This design was run with modified .lib files in place of the original ASAP7 PDK's. Gate delays, capacitances and power were changed (see the excerpt below), so these are not the results of the original ASAP7. The PDK's .lef, .gds and wire RC files are unchanged.

[src/rtl/sim_monitor_pkg.sv]
// sim_monitor_pkg: shared enums and helpers for the
// simulation monitor (watch kinds, run status, FSM state).
package sim_monitor_pkg;

    typedef enum logic [1:0] {
        K_OFF   = 2'd0,
        K_PASS  = 2'd1,
        K_FAIL  = 2'd2,
        K_BREAK = 2'd3
    } kind_e;

    typedef enum logic [1:0] {
        ST_NONE = 2'd0,
        ST_PASS = 2'd1,
        ST_FAIL = 2'd2,
        ST_HANG = 2'd3
    } status_e;

    typedef enum logic [1:0] {
        S_IDLE  = 2'd0,
        S_RUN   = 2'd1,
        S_BREAK = 2'd2,
        S_DONE  = 2'd3
    } state_e;

    function automatic status_e kind2status(input kind_e k);
        unique case (k)
            K_PASS:  return ST_PASS;
            K_FAIL:  return ST_FAIL;
            default: return ST_NONE;
        endcase
    endfunction

endpackage

[src/rtl/sim_monitor_watch_match.sv]
// watch_match: programmable watch table plus priority match.
// Ports: clk, reset (sync, low), cfg_* table write,
// retire_v/retire_pc probe, hit/hit_kind/hit_idx result.
module watch_match
    import sim_monitor_pkg::*;
#(
    parameter int XLEN      = 32,
    parameter int NUM_WATCH = 4,
    parameter int IW        = 2
) (
    input  logic            clk,
    input  logic            reset,
    input  logic            cfg_we,
    input  logic [IW-1:0]   cfg_idx,
    input  logic [XLEN-1:0] cfg_addr,
    input  kind_e           cfg_kind,
    input  logic            retire_v,
    input  logic [XLEN-1:0] retire_pc,
    output logic            hit,
    output kind_e           hit_kind,
    output logic [IW-1:0]   hit_idx
);

    logic [XLEN-1:0] addr_q [NUM_WATCH];
    kind_e           kind_q [NUM_WATCH];

    logic [NUM_WATCH-1:0] m_pass;
    logic [NUM_WATCH-1:0] m_fail;
    logic [NUM_WATCH-1:0] m_brk;
    logic [IW-1:0]        i_pass;
    logic [IW-1:0]        i_fail;
    logic [IW-1:0]        i_brk;

    always_ff @(posedge clk) begin
        if (!reset) begin
            for (int i = 0; i < NUM_WATCH; i++) begin
                kind_q[i] <= K_OFF;
                addr_q[i] <= '0;
            end
        end else if (cfg_we) begin
            for (int i = 0; i < NUM_WATCH; i++) begin
                if (cfg_idx == IW'(i)) begin
                    kind_q[i] <= cfg_kind;
                    addr_q[i] <= cfg_addr;
                end
            end
        end
    end

    // Scan high to low so the lowest matching
    // index of each kind is the one left standing.
    always_comb begin
        m_pass = '0;
        m_fail = '0;
        m_brk  = '0;
        i_pass = '0;
        i_fail = '0;
        i_brk  = '0;
        for (int i = NUM_WATCH - 1; i >= 0; i--) begin
            if (retire_v && retire_pc == addr_q[i]) begin
                unique case (kind_q[i])
                    K_PASS: begin
                        m_pass[i] = 1'b1;
                        i_pass    = IW'(i);
                    end
                    K_FAIL: begin
                        m_fail[i] = 1'b1;
                        i_fail    = IW'(i);
                    end
                    K_BREAK: begin
                        m_brk[i] = 1'b1;
                        i_brk    = IW'(i);
                    end
                    K_OFF: ;
                endcase
            end
        end
    end

    // FAIL outranks PASS, PASS outranks BREAK.
    always_comb begin
        hit      = 1'b0;
        hit_kind = K_OFF;
        hit_idx  = '0;
        if (|m_fail) begin
            hit      = 1'b1;
            hit_kind = K_FAIL;
            hit_idx  = i_fail;
        end else if (|m_pass) begin
            hit      = 1'b1;
            hit_kind = K_PASS;
            hit_idx  = i_pass;
        end else if (|m_brk) begin
            hit      = 1'b1;
            hit_kind = K_BREAK;
            hit_idx  = i_brk;
        end
    end

endmodule

[src/rtl/sim_monitor.sv]
// sim_monitor: watches retired PCs, stops on PASS/FAIL/hang,
// halts on BREAK, counts cycles and retires during a run.
// Ports: clk, reset (sync, low), arm, resume, retire_v/pc,
// cfg_* watch writes; done, status, halted, hit_idx,
// hit_pc, cycles, instret.
module sim_monitor
    import sim_monitor_pkg::*;
#(
    parameter int  XLEN       = 32,
    parameter int  NUM_WATCH  = 4,
    parameter int  CNT_W      = 32,
    parameter int  HANG_LIMIT = 1024,
    localparam int IW = (NUM_WATCH > 1) ? $clog2(NUM_WATCH) : 1
) (
    input  logic             clk,
    input  logic             reset,
    input  logic             arm,
    input  logic             retire_v,
    input  logic [XLEN-1:0]  retire_pc,
    input  logic             cfg_we,
    input  logic [IW-1:0]    cfg_idx,
    input  logic [XLEN-1:0]  cfg_addr,
    input  logic [1:0]       cfg_kind,
    input  logic             resume,
    output logic             done,
    output logic [1:0]       status,
    output logic             halted,
    output logic [IW-1:0]    hit_idx,
    output logic [XLEN-1:0]  hit_pc,
    output logic [CNT_W-1:0] cycles,
    output logic [CNT_W-1:0] instret
);

    localparam int HW = $clog2(HANG_LIMIT + 1);
    localparam logic [HW-1:0] HANG_LAST = HW'(HANG_LIMIT - 1);

    state_e          state_q;
    state_e          state_d;
    status_e         status_q;
    status_e         status_d;
    logic            take_hit;
    logic            hang_now;
    logic [HW-1:0]   idle_q;
    logic [CNT_W-1:0] cycles_q;
    logic [CNT_W-1:0] instret_q;
    logic [XLEN-1:0] last_pc_q;
    logic [XLEN-1:0] hit_pc_q;
    logic [IW-1:0]   hit_idx_q;

    logic            m_hit;
    kind_e           m_kind;
    logic [IW-1:0]   m_idx;

    watch_match #(
        .XLEN      (XLEN),
        .NUM_WATCH (NUM_WATCH),
        .IW        (IW)
    ) u_match (
        .clk       (clk),
        .reset     (reset),
        .cfg_we    (cfg_we),
        .cfg_idx   (cfg_idx),
        .cfg_addr  (cfg_addr),
        .cfg_kind  (kind_e'(cfg_kind)),
        .retire_v  (retire_v),
        .retire_pc (retire_pc),
        .hit       (m_hit),
        .hit_kind  (m_kind),
        .hit_idx   (m_idx)
    );

    // A retire in the would-be hang cycle clears the
    // idle count instead, so it always beats the hang.
    always_comb begin
        state_d  = state_q;
        status_d = status_q;
        take_hit = 1'b0;
        hang_now = 1'b0;
        unique case (state_q)
            S_IDLE: begin
                if (arm) state_d = S_RUN;
            end
            S_RUN: begin
                if (m_hit) begin
                    take_hit = 1'b1;
                    if (m_kind == K_BREAK) begin
                        state_d = S_BREAK;
                    end else begin
                        state_d  = S_DONE;
                        status_d = kind2status(m_kind);
                    end
                end else if (!retire_v && idle_q == HANG_LAST) begin
                    hang_now = 1'b1;
                    state_d  = S_DONE;
                    status_d = ST_HANG;
                end
            end
            S_BREAK: begin
                if (resume) state_d = S_RUN;
            end
            S_DONE: ;
        endcase
    end

    always_ff @(posedge clk) begin
        if (!reset) begin
            state_q   <= S_IDLE;
            status_q  <= ST_NONE;
            idle_q    <= '0;
            cycles_q  <= '0;
            instret_q <= '0;
            last_pc_q <= '0;
            hit_pc_q  <= '0;
            hit_idx_q <= '0;
        end else begin
            state_q  <= state_d;
            status_q <= status_d;
            if (state_q == S_IDLE && arm) begin
                idle_q    <= '0;
                cycles_q  <= '0;
                instret_q <= '0;
                last_pc_q <= '0;
            end
            if (state_q == S_RUN) begin
                if (~&cycles_q) cycles_q <= cycles_q + 1'b1;
                if (retire_v) begin
                    if (~&instret_q) instret_q <= instret_q + 1'b1;
                    idle_q    <= '0;
                    last_pc_q <= retire_pc;
                end else begin
                    idle_q <= idle_q + 1'b1;
                end
            end
            if (take_hit) begin
                hit_idx_q <= m_idx;
                hit_pc_q  <= retire_pc;
            end
            if (hang_now) hit_pc_q <= last_pc_q;
        end
    end

    assign done    = (state_q == S_DONE);
    assign halted  = (state_q == S_BREAK);
    assign status  = status_q;
    assign hit_idx = hit_idx_q;
    assign hit_pc  = hit_pc_q;
    assign cycles  = cycles_q;
    assign instret = instret_q;

endmodule

[config.mk]
export PLATFORM = asap7
export DESIGN_NAME = sim_monitor
export DESIGN_NICKNAME = d
export VERILOG_FILES = /design/src/rtl/sim_monitor_pkg.sv /design/src/rtl/sim_monitor_watch_match.sv /design/src/rtl/sim_monitor.sv
export SDC_FILE = /design/constraint.sdc
export NUM_CORES = 1
export LEC_CHECK = 0
export BC_NLDM_LIB_FILES = /design/modified/asap7sc7p5t_AO_RVT_FF_nldm_211120.lib /design/modified/asap7sc7p5t_INVBUF_RVT_FF_nldm_220122.lib /design/modified/asap7sc7p5t_OA_RVT_FF_nldm_211120.lib /design/modified/asap7sc7p5t_SIMPLE_RVT_FF_nldm_211120.lib /design/modified/asap7sc7p5t_SEQ_RVT_FF_nldm_220123.lib
export BUFFER_PORTS_ARGS = -buffer_cell BUFx2_ASAP7_75t_R
export CAP_MARGIN = 25
export CORE_AREA = 1.2 1.2 30.4 30.6
export CORNER = BC
export DETAILED_ROUTE_END_ITERATION = 12
export DIE_AREA = 0 0 31.6 31.8
export GPL_TIMING_DRIVEN = 0
export HOLD_SLACK_MARGIN = 8.0
export PLACE_DENSITY_LB_ADDON = 0.1
export SETUP_SLACK_MARGIN = 40.0
export SLEW_MARGIN = 20
export SYNTH_ARGS = -nofsm -noshare
export SYNTH_HDL_FRONTEND = slang
export SYNTH_SLANG_ARGS = --single-unit
[constraint.sdc]
# times in ps, capacitances in fF
create_clock -name clk -period 695 [get_ports clk]
set_input_delay 69.5 -clock clk [delete_from_list [all_inputs] [get_ports clk]]
set_output_delay 69.5 -clock clk [all_outputs]
set_load 1 [all_outputs]
[asap7_excerpts/config.mk]
# Some lines of asap7/config.mk
# The design's config.mk overrides what is set with ?=.
export DONT_USE_CELLS          = *x1p*_ASAP7* *xp*_ASAP7*
export DONT_USE_CELLS          += SDF* ICG*
export IO_PLACER_H             ?= M4
export IO_PLACER_V             ?= M5
export PLACE_DENSITY ?= 0.60
export MIN_ROUTING_LAYER       ?= M2
export MIN_CLK_ROUTING_LAYER   ?= M4
export MAX_ROUTING_LAYER       ?= M7
[asap7_excerpts/tech.lef]
# Some lines of asap7/lef/asap7_tech_1x_201209.lef
LAYER M1
  TYPE ROUTING ;
  DIRECTION VERTICAL ;
  PITCH 0.036 ;
  WIDTH 0.018 ;
END M1
LAYER M2
  TYPE ROUTING ;
  DIRECTION HORIZONTAL ;
  WIDTH 0.018 ;
  PITCH 0.045 0.036 ;
END M2
LAYER M3
  TYPE ROUTING ;
  DIRECTION VERTICAL ;
  PITCH 0.036 ;
  WIDTH 0.018 ;
END M3
LAYER M4
  TYPE ROUTING ;
  DIRECTION HORIZONTAL ;
  PITCH 0.048 ;
  WIDTH 0.024 ;
END M4
LAYER M5
  TYPE ROUTING ;
  DIRECTION VERTICAL ;
  PITCH 0.048 ;
  WIDTH 0.024 ;
END M5
LAYER M6
  TYPE ROUTING ;
  DIRECTION HORIZONTAL ;
  PITCH 0.064 ;
  WIDTH 0.032 ;
END M6
LAYER M7
  TYPE ROUTING ;
  DIRECTION VERTICAL ;
  PITCH 0.064 ;
  WIDTH 0.032 ;
  TYPE ROUTING ;
  DIRECTION VERTICAL ;
END M7
# Some lines of asap7/lef/asap7sc7p5t_28_R_1x_220121a.lef
SITE asap7sc7p5t
  CLASS CORE ;
  SIZE 0.054 BY 0.270 ;
END asap7sc7p5t
[asap7_excerpts/setRC.tcl]
# Some lines of asap7/setRC.tcl
# Resistance in kohm and capacitance in fF, per um of wire. Final timing uses extracted values instead.
set_layer_rc -layer M2 -resistance 4.62311E-02 -capacitance 1.84542E-01
set_layer_rc -layer M3 -resistance 3.63251E-02 -capacitance 1.53955E-01
set_layer_rc -layer M4 -resistance 2.03083E-02 -capacitance 1.89434E-01
set_layer_rc -layer M5 -resistance 1.93005E-02 -capacitance 1.71593E-01
set_layer_rc -layer M6 -resistance 1.18619E-02 -capacitance 1.76146E-01
set_layer_rc -layer M7 -resistance 1.25311E-02 -capacitance 1.47030E-01
set_wire_rc -signal -resistance 3.23151E-02 -capacitance 1.73323E-01
set_wire_rc -clock -resistance 5.13971E-02 -capacitance 1.44549E-01
[asap7_excerpts/modified/cells.lib]
/* Modified .lib (not the original ASAP7 values) */
/* Excerpt of the modified library that the flow read. It holds, for a selection of cell families,
   the type with the most instances after synthesis of the first run. Some cells of the worst setup
   path after synthesis of the first run are included. Delay tables are given for some arcs of that
   path, cut to the rows and columns near its slews and loads. The other tables are samples, cut to
   their first index points. All files have the units and conditions of the first. Everything else
   is left out. */
/* /design/modified/asap7sc7p5t_AO_RVT_FF_nldm_211120.lib (modified) */
library (asap7sc7p5t_AO_RVT_FF_nldm_211120) {
  delay_model : table_lookup;
  capacitive_load_unit (1,ff);
  leakage_power_unit : "1pW";
  time_unit : "1ps";
  voltage_unit : "1V";
  nom_voltage : 0.77;
  lu_table_template (delay_template_7x7_x1) {
    variable_1 : input_net_transition;
    variable_2 : total_output_net_capacitance;
  }
  power_lut_template (power_template_7x7_x1) {
    variable_1 : input_transition_time;
    variable_2 : total_output_net_capacitance;
  }
  cell (AO21x1_ASAP7_75t_R) {
    area : 0.08748;
    leakage_power () {
      value : 105.799;
    }
    pin (Y) {
      direction : output;
      function : "(A1 * A2) + (B)";
      timing () {
        related_pin : "A1";
        timing_sense : positive_unate;
        timing_type : combinational;
        cell_rise (delay_template_7x7_x1) {
          index_1 ("5, 10");
          index_2 ("0.72, 1.44");
          values ( \
            "11.9363, 14.1383", \
            "12.7862, 14.9918" \
          );
        }
      }
      internal_power () {
        related_pin : "B";
        when : "(!A1 * !A2)";
        rise_power (power_template_7x7_x1) {
          index_1 ("5, 10, 20");
          index_2 ("0.72, 1.44, 2.88");
          values ( \
            "0.149476, 0.156508, 0.162606", \
            "0.142298, 0.148085, 0.154397", \
            "0.138096, 0.143341, 0.150007" \
          );
        }
      }
    }
    pin (A1) {
      direction : input;
      capacitance : 0.73781;
    }
    pin (A2) {
      direction : input;
      capacitance : 0.754666;
    }
    pin (B) {
      direction : input;
      capacitance : 0.755011;
    }
  }
}
/* /design/modified/asap7sc7p5t_INVBUF_RVT_FF_nldm_220122.lib (modified) */
library (asap7sc7p5t_INVBUF_RVT_FF_nldm_211120) {
  lu_table_template (delay_template_7x7_x1) {
    variable_1 : input_net_transition;
    variable_2 : total_output_net_capacitance;
  }
  cell (BUFx2_ASAP7_75t_R) {
    area : 0.0729;
    leakage_power () {
      value : 90.4577;
    }
    pin (Y) {
      direction : output;
      function : "A";
      timing () {
        related_pin : "A";
        timing_sense : positive_unate;
        timing_type : combinational;
        cell_rise (delay_template_7x7_x1) {
          index_1 ("5, 10");
          index_2 ("1.44, 2.88");
          values ( \
            "11.0364, 13.0254", \
            "12.3625, 14.3464" \
          );
        }
      }
    }
    pin (A) {
      direction : input;
      capacitance : 0.55396;
    }
  }
  cell (INVx1_ASAP7_75t_R) {
    area : 0.04374;
    leakage_power () {
      value : 27.0714;
    }
    pin (Y) {
      direction : output;
      function : "!A";
      timing () {
        related_pin : "A";
        timing_sense : negative_unate;
        timing_type : combinational;
        cell_rise (delay_template_7x7_x1) {
          index_1 ("5, 10, 20");
          index_2 ("0.72, 1.44, 2.88");
          values ( \
            "3.86104, 5.32916, 8.20395", \
            "4.9598, 6.57931, 9.44115", \
            "6.51475, 8.66595, 12.0557" \
          );
        }
      }
    }
    pin (A) {
      direction : input;
      capacitance : 0.663205;
    }
  }
}
/* /design/modified/asap7sc7p5t_OA_RVT_FF_nldm_211120.lib (modified) */
library (asap7sc7p5t_OA_RVT_FF_nldm_211120) {
  lu_table_template (delay_template_7x7_x1) {
    variable_1 : input_net_transition;
    variable_2 : total_output_net_capacitance;
  }
  cell (OA211x2_ASAP7_75t_R) {
    area : 0.11664;
    leakage_power () {
      value : 126.35;
    }
    pin (Y) {
      direction : output;
      function : "(A1 * B * C) + (A2 * B * C)";
    }
    pin (A1) {
      direction : input;
      capacitance : 0.584459;
    }
    pin (A2) {
      direction : input;
      capacitance : 0.616053;
    }
    pin (B) {
      direction : input;
      capacitance : 0.471978;
    }
    pin (C) {
      direction : input;
      capacitance : 0.483042;
    }
  }
  cell (OAI21x1_ASAP7_75t_R) {
    area : 0.11664;
    pin (Y) {
      direction : output;
      function : "(!A1 * !A2) + (!B)";
      timing () {
        related_pin : "A1";
        timing_sense : negative_unate;
        timing_type : combinational;
        cell_rise (delay_template_7x7_x1) {
          index_1 ("20, 40");
          index_2 ("1.44, 2.88, 5.76, 11.52");
          values ( \
            "17.0489, 21.9081, 30.9074, 48.6587", \
            "22.0726, 28.3094, 38.8338, 56.6639" \
          );
        }
      }
    }
    pin (A1) {
      direction : input;
      capacitance : 1.33835;
    }
    pin (A2) {
      direction : input;
      capacitance : 1.16523;
    }
    pin (B) {
      direction : input;
      capacitance : 1.4892;
    }
  }
}
/* /design/modified/asap7sc7p5t_SIMPLE_RVT_FF_nldm_211120.lib (modified) */
library (asap7sc7p5t_SIMPLE_RVT_FF_nldm_250407) {
  lu_table_template (delay_template_7x7) {
    variable_1 : input_net_transition;
    variable_2 : total_output_net_capacitance;
  }
  power_lut_template (power_template_7x7) {
    variable_1 : input_transition_time;
    variable_2 : total_output_net_capacitance;
  }
  cell (AND3x1_ASAP7_75t_R) {
    area : 0.08748;
    cell_leakage_power : 90.2752;
    leakage_power () {
      value : 90.2752;
    }
    pin (Y) {
      direction : output;
      function : "(A * B * C)";
      timing () {
        related_pin : "C";
        timing_sense : positive_unate;
        timing_type : combinational;
        cell_rise (delay_template_7x7) {
          index_1 ("10, 20");
          index_2 ("0.72, 1.44");
          values ( \
            "14.5993, 16.7315", \
            "15.5821, 17.7215" \
          );
        }
      }
      internal_power () {
        related_pin : "C";
        rise_power (power_template_7x7) {
          index_1 ("5, 10");
          index_2 ("0.72, 1.44");
          values ( \
            "0.257109, 0.264091", \
            "0.249527, 0.256434" \
          );
        }
      }
    }
    pin (A) {
      direction : input;
      capacitance : 0.823186;
    }
    pin (B) {
      direction : input;
      capacitance : 0.771683;
    }
    pin (C) {
      direction : input;
      capacitance : 0.813225;
    }
  }
  cell (NAND2x1_ASAP7_75t_R) {
    area : 0.08748;
    cell_leakage_power : 64.9903;
    leakage_power () {
      value : 64.9903;
    }
    pin (Y) {
      direction : output;
      function : "(!A) + (!B)";
      timing () {
        related_pin : "A";
        timing_sense : negative_unate;
        timing_type : combinational;
        cell_rise (delay_template_7x7) {
          index_1 ("5, 10, 20");
          index_2 ("0.72, 1.44, 2.88");
          values ( \
            "5.73866, 7.22033, 10.1005", \
            "6.95155, 8.44207, 11.3418", \
            "9.09778, 10.8713, 13.8854" \
          );
        }
      }
    }
    pin (A) {
      direction : input;
      capacitance : 1.32715;
    }
    pin (B) {
      direction : input;
      capacitance : 1.32908;
    }
  }
  cell (NOR2x1_ASAP7_75t_R) {
    area : 0.08748;
    cell_leakage_power : 66.5157;
    leakage_power () {
      value : 66.5157;
    }
    pin (Y) {
      direction : output;
      function : "(!A * !B)";
      timing () {
        related_pin : "A";
        timing_sense : negative_unate;
        timing_type : combinational;
        cell_rise (delay_template_7x7) {
          index_1 ("5, 10");
          index_2 ("0.72, 1.44, 2.88");
          values ( \
            "4.73646, 6.05516, 8.63438", \
            "5.58723, 6.94802, 9.54015" \
          );
        }
      }
    }
    pin (A) {
      direction : input;
      capacitance : 1.20928;
    }
    pin (B) {
      direction : input;
      capacitance : 1.22565;
    }
  }
  cell (OR3x1_ASAP7_75t_R) {
    area : 0.08748;
    cell_leakage_power : 92.4645;
    leakage_power () {
      value : 92.4645;
    }
    pin (Y) {
      direction : output;
      function : "(A) + (B) + (C)";
    }
    pin (A) {
      direction : input;
      capacitance : 0.68638;
    }
    pin (B) {
      direction : input;
      capacitance : 0.643846;
    }
    pin (C) {
      direction : input;
      capacitance : 0.678581;
    }
  }
  cell (OR3x2_ASAP7_75t_R) {
    area : 0.10206;
    pin (Y) {
      direction : output;
      function : "(A) + (B) + (C)";
      timing () {
        related_pin : "C";
        timing_sense : positive_unate;
        timing_type : combinational;
        cell_rise (delay_template_7x7) {
          index_1 ("10, 20");
          index_2 ("1.44, 2.88, 5.76");
          values ( \
            "18.4144, 21.3668, 26.6913", \
            "22.0029, 24.9621, 30.2796" \
          );
        }
      }
    }
    pin (A) {
      direction : input;
      capacitance : 0.6873;
    }
    pin (B) {
      direction : input;
      capacitance : 0.643791;
    }
    pin (C) {
      direction : input;
      capacitance : 0.675578;
    }
  }
  cell (XOR2x2_ASAP7_75t_R) {
    area : 0.16038;
    cell_leakage_power : 137.216;
    leakage_power () {
      value : 137.216;
    }
    pin (Y) {
      direction : output;
      function : "(A * !B) + (!A * B)";
      timing () {
        related_pin : "A";
        timing_sense : non_unate;
        timing_type : combinational;
        cell_rise (delay_template_7x7) {
          index_1 ("5, 10");
          index_2 ("1.44, 2.88, 5.76");
          values ( \
            "25.5833, 28.4465, 33.3205", \
            "27.2084, 30.0762, 34.9492" \
          );
        }
      }
    }
    pin (A) {
      direction : input;
      capacitance : 1.20495;
    }
    pin (B) {
      direction : input;
      capacitance : 1.30891;
    }
  }
}
/* /design/modified/asap7sc7p5t_SEQ_RVT_FF_nldm_220123.lib (modified) */
library (asap7sc7p5t_SEQ_RVT_FF_nldm_220123) {
  lu_table_template (delay_template_7x7) {
    variable_1 : input_net_transition;
    variable_2 : total_output_net_capacitance;
  }
  power_lut_template (passive_power_template_7x1) {
    variable_1 : input_transition_time;
  }
  cell (DFFHQNx1_ASAP7_75t_R) {
    area : 0.2916;
    leakage_power () {
      value : 131.107;
    }
    pin (QN) {
      direction : output;
      function : "IQN";
      timing () {
        related_pin : "CLK";
        timing_sense : non_unate;
        timing_type : rising_edge;
        cell_fall (delay_template_7x7) {
          index_1 ("5, 10");
          index_2 ("2.88, 5.76, 11.52");
          values ( \
            "42.8125, 51.9383, 67.1592", \
            "44.3879, 53.5126, 68.7184" \
          );
        }
      }
    }
    pin (CLK) {
      direction : input;
      capacitance : 0.495909;
      internal_power () {
        when : "(!D * !QN)";
        fall_power (passive_power_template_7x1) {
          index_1 ("5, 10, 20");
          values ( \
            "0.598549, 0.593718, 0.589418" \
          );
        }
      }
    }
    pin (D) {
      direction : input;
      capacitance : 0.590282;
    }
    ff (IQN,IQNN) {
      clocked_on : "CLK";
      next_state : "!D";
    }
  }
}
The following results are with the modified .lib, not the original.
## Cells and area after synthesis of the first run, for the excerpt's cell types

Instances and area:

| cell type | number | area (um^2) |
|---|---|---|
| INVx1 | 316 | 13.822 |
| DFFHQNx1 | 281 | 81.940 |
| AND3x1 | 228 | 19.945 |
| AO21x1 | 192 | 16.796 |
| BUFx2 | 125 | 9.112 |
| NOR2x1 | 58 | 5.074 |
| OA211x2 | 47 | 5.482 |
| NAND2x1 | 46 | 4.024 |
| OR3x1 | 35 | 3.062 |
| XOR2x2 | 34 | 5.453 |
| OAI21x1 | 14 | 1.633 |
| OR3x2 | 2 | 0.204 |
| types not in the excerpt (29) | 365 | 44.906 |
| all cells | 1743 | 211.454 |

## Slew, load and delay along the worst setup path after synthesis of the first run

Ideal clock, no wire load.

| launch | value |
|---|---|
| path type | register to register |
| launch clock arrival | 0.0 ps |

Arcs:

| cell type | pins | edges | input transition (ps) | load capacitance (fF) | cell delay (ps) |
|---|---|---|---|---|---|
| DFFHQNx1 | CLK -> QN | rise -> fall | 0.0 | 3.45 | 43.0 |
| OR4x2 | A -> Y | fall -> fall | 28.2 | 3.58 | 50.3 |
| OR5x1 | D -> Y | fall -> fall | 23.4 | 1.24 | 47.7 |
| OR3x2 | B -> Y | fall -> fall | 18.9 | 5.54 | 44.8 |
| OAI21x1 | A1 -> Y | fall -> rise | 26.9 | 5.36 | 32.3 |
| OR5x2 | E -> Y | rise -> rise | 47.7 | 4.19 | 43.2 |
| OR3x4 | C -> Y | rise -> rise | 22.5 | 5.83 | 31.2 |
| OR3x2 | C -> Y | rise -> rise | 17.3 | 2.04 | 22.3 |
| AND3x1 | C -> Y | rise -> rise | 12.0 | 0.66 | 14.6 |
| OA21x2 | A1 -> Y | rise -> rise | 7.4 | 0.59 | 18.3 |

| end of the path | value |
|---|---|
| arrival time | 347.7 ps |
| data required time | 679.3 ps |
| setup slack | 331.6 ps |

The following results are with the modified .lib, not the original.
==> out/results.ini, run 1 <==
[sta]
setup_total_negative_slack_ps=0
post-route-period-util=0.569
slew_headroom=0.710
grt_setup_unrepaired=no
finalCriticalPeriod_ps=396
clock.fmax_mhz=2530
final_critical_path_setup_slack_ps=299
worst_slew_pin_slew_ps=92.9
clock-skew-final_ps=6.81
drv_slew=0
hold_viol_final=0
report.final.setup_viol=0

[drt]
detail-route-antenna-nets=0
detail_route.first_pass.iterations=4
dr.first_iter.drc_count=377
avgViaCountPerCell=7.81
routed_wl_um=7570
vias=17100
wire_per_inst_um=3.46
drc_errors=0

[power_and_ir_drop]
ir_worst_vdd_mv=2.28
power.density_mw_per_mm2=5370
switching_share=0.265
comb_power_share=0.128
clockPowerShare=0.456
p_seq_frac=0.416
static-leakage-power_nw=167
internal_power_w=0.000936
psw_w=0.000337

[die]
boundary_pins=176
rows=108
fp.dieArea_mm2=0.00100
floorplan.core_area_um2=849
die_width_um=31.6
die_height_um=31.8
initial_core_util=0.249

[layout]
finalCoreUtilization=0.280
layout.nets=1981
synth_to_final_area_change_pct=12.2
layout-drive-gt1-share=0.274
antenna_cells=0
final_area_um2=237
final_cells=2190

[grt]
gr-max-usage-layer=M2
grt_start_max_net_pins=22
globalRoute.totalOverflow=0
use_m3=0.170
gr-usage-m4=0.0171
grt_first_pass_wirelength_um=10300
gr-usage-m2=0.219
first_global_vias=14800
grt_use_total=0.0869

[critical_path]
worst-r2r-setup-slack_ps=299
path_max_fanout=7
worst-endpoint-arrival_ps=448
cp-start-kind=flop
critical_path_required_ps=748
end_kind=flop
crit_type=reg -> reg

[synth]
synth_compound_gate_area_share=0.227
synth_top_area_share=0.388
postSynthCellCount=1743
flip_flop_and_latch_count_after_synthesis=281
yosysSeqAreaShare=0.388
synth_top_cell_by_area=DFFHQNx1
post_synth_and_or_nand_nor_area_fraction=0.226
ys_top_cells_by_area=DFFHQNx1, AND3x1, AO21x1, INVx1, BUFx2
synth_nets=1817
dominantRegCellSynth=DFFHQNx1
synth.avg_cell_area_um2=0.121
post_synth_xor_area_fraction=0.0485
yosys.cell_types.count=41
dominant_combinational_cell_family_by_area_after_synthesis=compound AO/OA/AOI/OAI gates
synthesis.yosys.warnings=1
synth_async_sr_flop_share=0
syn_area_um2=211
synth-adder-area-share=0

[cts]
cts-root-to-sink-buffers=3
cts_setup_buffers=0
tritoncts=built
clock-sinks=281
htree_levels=1
numCtsBuffers=18
clock_latency_ps=61
cts_hold_buf=0
clock-root-buffer=BUFx8
clk_pin_slew_ps=14
ctsResizeCount=0

[place]
placement.cell_area_um2=230
place.gp.congestion=0.574
hpwlAfterDp_um=5810
port_buffers=144
detailedPlace.worstSlack_ps=291
dp.cells=2158

[hold_path]
timing.hold.worst.class=in -> reg

[run_status]
status=complete, no violations

[job]
maxcap_viol_count=0

[cell usage in the layout (no fill, tap or decap), drive strengths merged, types with 27 or more instances in the layout]
cell	count
BUF	304
XNOR2	30
AND3	228
NAND2	46
AO32	43
INV	319
XOR2	34
OR4	31
DFFHQN	281
OA211	47
AND2	46
OR3	45
AO22	27
NOR2	58
AO221	46
AO21	192
[layout make-up]
| class | instances | area [um^2] |
|---|---|---|
| Tap cell | 271 | 7.90 |
| Multi-Input combinational cell | 1015 | 106 |
| Timing Repair Buffer | 144 | 10.5 |
| Fill cell | 4046 | 611 |
| Sequential cell | 281 | 81.9 |
| Inverter | 317 | 13.9 |
| Clock inverter | 2 | 0.175 |
| Clock buffer | 30 | 7.32 |
| Buffer | 130 | 9.72 |
[stage by stage]
| stage | power (W) | hold WS (ps) |
|---|---|---|
| 4_1_cts | 0.00128 | 22.5 |
| 3_5_place_dp | 0.000708 | 37.8 |
| 6_report | 0.00127 | 26.7 |
| 5_1_grt | 0.00131 | 23.9 |
| 3_3_place_gp | 0.000708 | 37.9 |
| 2_1_floorplan | 0.000663 | 36.5 |
[cell families (layout without fill, tap and decap cells)]
kind of cell / after synthesis / after routing
compound gates: 435 / 435
flops: 281 / 281
simple gates: 516 / 516
xor+xnor: 64 / 64
buf+inv: 447 / 623
[registers in the layout, indices dropped and copies added, names as in the netlist]
register / flops
u_match.addr_q: 128
last_pc_q: 32
u_match.kind_q: 8
cycles: 32
instret: 32
hit_pc: 32
idle_q: 11
hit_idx: 2
status: 2
state_q: 2
[cell usage after synthesis, types with 10 or more instances]
| library cell | instances |
|---|---|
| AND2x2 | 45 |
| XNOR2x2 | 30 |
| NOR2x1 | 58 |
| AND4x1 | 11 |
| AO22x1 | 27 |
| INVx1 | 316 |
| OR4x1 | 25 |
| BUFx2 | 125 |
| OAI22x1 | 18 |
| OR3x1 | 35 |
| XOR2x2 | 34 |
| OAI21x1 | 14 |
| OA21x2 | 21 |
| OA211x2 | 47 |
| OR2x2 | 13 |
| NAND2x1 | 46 |
| AOI21x1 | 10 |
| AO221x1 | 46 |
| OR5x1 | 12 |
| AO32x1 | 43 |
| AO21x1 | 192 |
| AND5x1 | 14 |
| AND3x1 | 228 |
| DFFHQNx1 | 281 |
[metal layers]
metal | vias up | wire (um)
M2 | 9768 | 3420
M1 | 6294 | -
M5 | 0 | 209
M3 | 896 | 3440
M7 | - | 0
M4 | 145 | 504
M6 | 0 | 0
[worst max-delay path: stages, from the launching register on]
cell      delay (ps)
DFFHQNx1          46
OR4x2             53
OR5x1             53
OR3x2             48
OAI21x1           40
OR5x2             49
OR3x4             33
INVx2              7
AO32x1            22
OA211x2           31
[worst paths after layout]
path                                from                                 end  cells past startpoint
hold reg to reg   status[0]$_SDFFE_PN0P_              status[0]$_SDFFE_PN0P_                      1
hold / removal               cfg_addr[5]  u_match.addr_q[0][5]$_SDFFCE_PN0P_                      2
setup / recovery    cycles[8]$_SDFF_PN0_               cycles[23]$_SDFF_PN0_                      9
setup reg to reg    cycles[8]$_SDFF_PN0_               cycles[23]$_SDFF_PN0_                      9
[power groups by stage]
| stage | Sequential (W) | Combinational [W] | Clock [W] |
|---|---|---|---|
| floorplan | 0.000542 | 0.000121 | 0 |
| global placement | 0.000545 | 0.000163 | 0 |
| detailed placement | 0.000545 | 0.000163 | 0 |
| CTS | 0.000530 | 0.000164 | 0.000589 |
| global route | 0.000530 | 0.000170 | 0.000606 |
| finish | 0.000530 | 0.000163 | 0.000581 |
Power figures use the tool's default switching activity.
==> run 2, diff against run 1 <==
Clock period 695 ps to 360 ps, I/O delays scaled along.
The following results are with the modified .lib, not the original.
==> run 2 against run 1 <==
Against the previous run:
- register-to-register slack lost 270 ps
- routed wire length grew 2.9%
- setup slack lost 270 ps
- sequential cell count is the same
- die area is the same
- clock power grew 100%
- maximum frequency grew 21%
- critical path depth grew 1
- non-clock buffer count grew 195
- clock skew grew 1.7 ps
- critical endpoint is now hit_pc[28]$_SDFFE_PN0P_
- largest cell class unchanged
==> out/results.ini, run 2 (synthesized netlist as in run 1, its figures left out) <==
[drt]
avgViaCountPerCell=7.61
detail-route-antenna-nets=0
detail_route.first_pass.iterations=5
dr.first_iter.drc_count=393
routed_wl_um=7790
drc_errors=0
wire_per_inst_um=3.26
vias=18200

[critical_path]
path_max_fanout=5
end_kind=flop
worst-endpoint-arrival_ps=373
worst-r2r-setup-slack_ps=33
r2r_start=u_match.addr_q[2][28]$_SDFFCE_PN0P_
critical_path_required_ps=406
rr_worst_depth=10
timing.rr.end=hit_pc[28]$_SDFFE_PN0P_
cp-start-kind=flop
crit_type=reg -> reg

[sta]
slew_headroom=0.680
grt_setup_unrepaired=yes
worst_slew_pin_slew_ps=103
drv_slew=0
post-route-period-util=0.908
clock.fmax_mhz=3060
report.final.setup_viol=0
setup_total_negative_slack_ps=0
finalCriticalPeriod_ps=327
clock-skew-final_ps=8.47
hold_viol_final=0

[layout]
final_area_um2=255
layout.nets=2177
final.fill_count=4193
layout-drive-gt1-share=0.345
final_common_cell=BUFx2
final_cells=2387
final_cell_mix=BUFx2, INVx1, DFFHQNx1, AND3x1, AO21x1
antenna_cells=0
finalCoreUtilization=0.300
synth_to_final_area_change_pct=20.4
largest-register=u_match.addr_q
largest_register_ffs=128

[cts]
numCtsBuffers=19
htree_levels=1
clk_pin_slew_ps=14
clock-root-buffer=BUFx8
clock-sinks=281
clock_latency_ps=61
cts-root-to-sink-buffers=3
tritoncts=built

[hold_path]
timing.hold.worst.class=in -> reg
hold_path_end=u_match.addr_q[0][8]$_SDFFCE_PN0P_
worstHoldStart=cfg_addr[8]
whs_path_depth=4

[grt]
globalRoute.totalOverflow=0
first_global_vias=15900
grt_use_total=0.0892
grt_start_max_net_pins=23
grt_first_pass_wirelength_um=10700

[power_and_ir_drop]
total_power_w=0.00254
ir_worst_vdd_mv=4.17
power.density_mw_per_mm2=9960
static-leakage-power_nw=188

[die]
rows=108
die_width_um=31.6
fp.dieArea_mm2=0.00100
die_height_um=31.8
floorplan.core_area_um2=849
initial_core_util=0.249
boundary_pins=176

[place]
placement.cell_area_um2=230
place.gp.congestion=0.573
port_buffers=144
hpwlAfterDp_um=5800
dp.cells=2158

[run_status]
status=complete, no violations

[job]
maxcap_viol_count=0

## run 2: changes by cell type in the layout (fill, tap and decap cells not counted), sizes merged
cell     change
BUF        +193
CKINVDC      +1
INV          +3
## run 2: final cells by class
class                      instances  area, um^2  share of cell area
tap                              271        7.90              0.0310
buffer                           130        10.3              0.0404
inverter                         317        13.9              0.0545
sequential                       281        82.0               0.322
timing repair buffer             339        26.2               0.103
clock buffer                      28        7.14              0.0281
multi-input combinational       1015         106               0.418
clock inverter                     6       0.860             0.00338
## run 2: metrics by stage
| stage | setup slack [ps] | hold slack (ps) |
|---|---|---|
| 3_3_place_gp | -24.4 | 38.0 |
| 6_report | 33.2 | 11.0 |
| 4_1_cts | 30.8 | 8.12 |
| 5_1_grt | 28.8 | 8.25 |
| 3_5_place_dp | -25.4 | 37.9 |
| 2_1_floorplan | 4.88 | 36.5 |
## run 2: worst max-delay path, stage by stage, from the launching register on
cell	delay (ps)
DFFHQNx1	42
XNOR2x2	30
OR5x1	41
OR5x1	48
OR4x1	51
AND5x2	22
AO31x2	19
BUFx3	14
BUFx6f	11
AO221x1	23
NOR2x1	6
## run 2: per-layer routing
layer	up-vias	part of all wire	routed length [um]	GRT usage
M2	10300	0.44	3450	0.222
M6	0	0	0	0
M3	983	0.46	3590	0.176
M5	4	0.029	225	0.0172
M7	-	0	0	0
M1	6687	-	-	-
M4	151	0.067	522	0.0182
## run 2: worst max path at each step
stage | end | startpoint | slack (ps)
3_3_place_gp | cycles[23]$_SDFF_PN0_ | cycles[7]$_SDFF_PN0_ | -24
6_report | hit_pc[28]$_SDFFE_PN0P_ | u_match.addr_q[2][28]$_SDFFCE_PN0P_ | 33
3_5_place_dp | cycles[27]$_SDFF_PN0_ | cycles[7]$_SDFF_PN0_ | -25
2_1_floorplan | cycles[27]$_SDFF_PN0_ | cycles[7]$_SDFF_PN0_ | 5
4_1_cts | cycles[27]$_SDFF_PN0_ | cycles[3]$_SDFF_PN0_ | 31
5_1_grt | hit_pc[9]$_SDFFE_PN0P_ | u_match.addr_q[2][9]$_SDFFCE_PN0P_ | 29
## run 2: what timing repair did
| action | 4_1_cts | 5_1_grt |
|---|---|---|
| pin swaps | 52 | 37 |
| endpoints found under the setup margin | 73 | 61 |
| setup buffers | 46 | 23 |
| gates resized for setup | 25 | 6 |
| endpoints found under the hold margin | 169 | 1 |
| cloned | 4 | 2 |
| hold buffers | 119 | 1 |
## run 2: where the power goes
part	leakage (nW)	total (W)	switching, W	internal, W
combinational	140	0.000356	0.000192	0.000164
sequential	40.2	0.00102	0.0000243	0.000998
clock	7.76	0.00116	0.000482	0.000678
==> run 3, diff against run 2 <==
Settings changed: CTS_BUF_LIST set to BUFx16f_ASAP7_75t_R, SKIP_CTS_REPAIR_TIMING set to 1.
The following results are with the modified .lib, not the original.
==> run 3 against run 2 <==
Against the previous run:
- via count fell by 2.0%
- power rose by 0.16%
- sequential power barely moved
- combinational power fell by 5.6%
- clock skew fell by 1.8 ps
- setup slack got worse by 20 ps
- routed wire length fell by 1.1%
- sequential cell count did not move
- worst hold slack improved by 1.2 ps
- largest power group unchanged
==> out/results.ini, run 3 (synthesized netlist as in run 1, its figures left out) <==
[sta]
timing.hold.ws_ps=12.2
clock-skew-final_ps=6.63
final_critical_path_setup_slack_ps=13.3
drv_slew=0
post-route-period-util=0.963
worst_slew_pin_slew_ps=104
setup_total_negative_slack_ps=0
grt_setup_unrepaired=yes
hold_viol_final=0
slew_headroom=0.674
report.final.setup_viol=0
finalCriticalPeriod_ps=347
clock.fmax_mhz=2880

[die]
die_height_um=31.8
rows=108
fp.dieArea_mm2=0.00100
initial_core_util=0.249
die_width_um=31.6
floorplan.core_area_um2=849
boundary_pins=176

[drt]
detail-route-antenna-nets=0
wl_m2_um=3380
wl_m4_um=537
avgViaCountPerCell=7.65
wire_per_inst_um=3.31
routed_wl_um=7700
detail_route.first_pass.iterations=4
dr.first_iter.drc_count=412
drc_errors=0
vias=17800
route.m3.wl_um=3520

[layout]
largest-register=u_match.addr_q
layout.nets=2117
final_common_cell=BUFx2
final_cell_mix=BUFx2, INVx1, DFFHQNx1, AND3x1, AO21x1
synth_to_final_area_change_pct=18.5
final_area_um2=251
antenna_cells=0
largest_register_ffs=128
final.fill_count=4183
layout-drive-gt1-share=0.323

[place]
place.gp.congestion=0.573
detailedPlace.worstSlack_ps=-25.4
port_buffers=144
placement.cell_area_um2=230
hpwlAfterDp_um=5800

[grt]
first_global_vias=15000
grt_use_total=0.0869
globalRoute.totalOverflow=0
grt_start_max_net_pins=23
grt_first_pass_wirelength_um=10300

[critical_path]
timing.rr.end=cycles[27]$_SDFF_PN0_
critical-path-slowest-cell=OR5x1
critical_path.cell_chain=OR4x2 > OR5x1 > OR3x2 > OAI21x1 > BUFx3 > OR5x2 > OR3x4 > OR3x2 > AND3x1 > OA21x2
crit_path_most_repeated_cell=OR3x2
critical_path_required_ps=403
cp-start-kind=flop
crit_type=reg -> reg
r2r_start=cycles[7]$_SDFF_PN0_
timing.critical_path.to=cycles[27]$_SDFF_PN0_
worst_setup_path_startpoint=cycles[7]$_SDFF_PN0_
worst-endpoint-arrival_ps=390
worst_path_largest_cell_delay_ps=52
end_kind=flop
path_max_fanout=7
critical_path_buf_inv_count=1
worst-r2r-setup-slack_ps=13
path_depth=10
rr_worst_depth=10
worst_path_dominant_cell_family=simple AND/OR/NAND/NOR gates

[cts]
numCtsBuffers=19
clock-sinks=281
clock-root-buffer=BUFx16f
cts-root-to-sink-buffers=3
clock_latency_ps=52
tritoncts=built
clk_pin_slew_ps=14
htree_levels=1

[power_and_ir_drop]
static-leakage-power_nw=186
comb_power_share=0.132
p_seq_frac=0.403
psw_w=0.000699
switching_share=0.275
total_power_w=0.00254
ir_worst_vdd_mv=5.06
clockPowerShare=0.465
power.density_mw_per_mm2=10100
internal_power_w=0.00184

[job]
maxcap_viol_count=0

[hold_path]
timing.hold.worst.class=in -> reg

[run_status]
status=complete, no violations

run 3: changes by cell type in the layout (fill, tap and decap cells not counted), moves of 2 or more:
cell,change
BUFx16f,+3
BUFx8,-3
INVx2,+2
BUFx4f,-2
INVx1,+4
BUFx2,-65
run 3: how the worst min path moves through the flow:
stage,startpoint,depth (start not counted),end,slack (ps)
after floorplan,status[0]$_SDFFE_PN0P_,1,status[0]$_SDFFE_PN0P_,36
after global placement,status[0]$_SDFFE_PN0P_,1,status[0]$_SDFFE_PN0P_,38
after detailed placement,status[0]$_SDFFE_PN0P_,1,status[0]$_SDFFE_PN0P_,38
after CTS,cfg_addr[17],2,u_match.addr_q[3][17]$_SDFFCE_PN0P_,-9
after global routing,cfg_kind[0],3,u_match.kind_q[2][0]$_SDFFCE_PN0P_,8
final,cfg_addr[10],3,u_match.addr_q[1][10]$_SDFFCE_PN0P_,12
run 3: through the flow:
step                utilization  instances
finish                    0.295       2327
global route              0.295       2327
CTS                       0.281       2192
detailed placement        0.271       2158
global placement          0.271       2158
floorplan                     -       1743
run 3: power groups by stage:
stage          clock network, W  logic (W)  registers, W
6_report                0.00118   0.000336       0.00102
5_1_grt                 0.00123   0.000349       0.00102
3_3_place_gp                  0   0.000315       0.00105
2_1_floorplan                 0   0.000233       0.00105
4_1_cts                 0.00119   0.000315       0.00102
3_5_place_dp                  0   0.000314       0.00105
run 3: layer usage:
metal,global-route usage,vias up,share of wire
M1,-,6567,-
M2,0.214,10100,0.44
M3,0.169,919,0.46
M4,0.0195,165,0.070
M5,0.0196,4,0.034
M6,0,0,0
M7,0,-,0
run 3: area by class of cell:
type	instances	area (um^2)	share of cell area
clock buffer	22	7.06	0.0282
multi-input combinational	1015	107	0.425
clock inverter	12	1.15	0.00459
timing repair buffer	279	21.9	0.0875
sequential	281	82.0	0.327
tap	271	7.90	0.0315
inverter	317	13.9	0.0554
buffer	130	10.3	0.0410
run 3: worst reg2reg max path, stage by stage, from the launching register on:
cell      delay (ps)
DFFHQNx1          47
OR4x2             51
OR5x1             53
OR3x2             40
OAI21x1           14
BUFx3             16
OR5x2             31
OR3x4             32
OR3x2             23
AND3x1            15
OA21x2            18
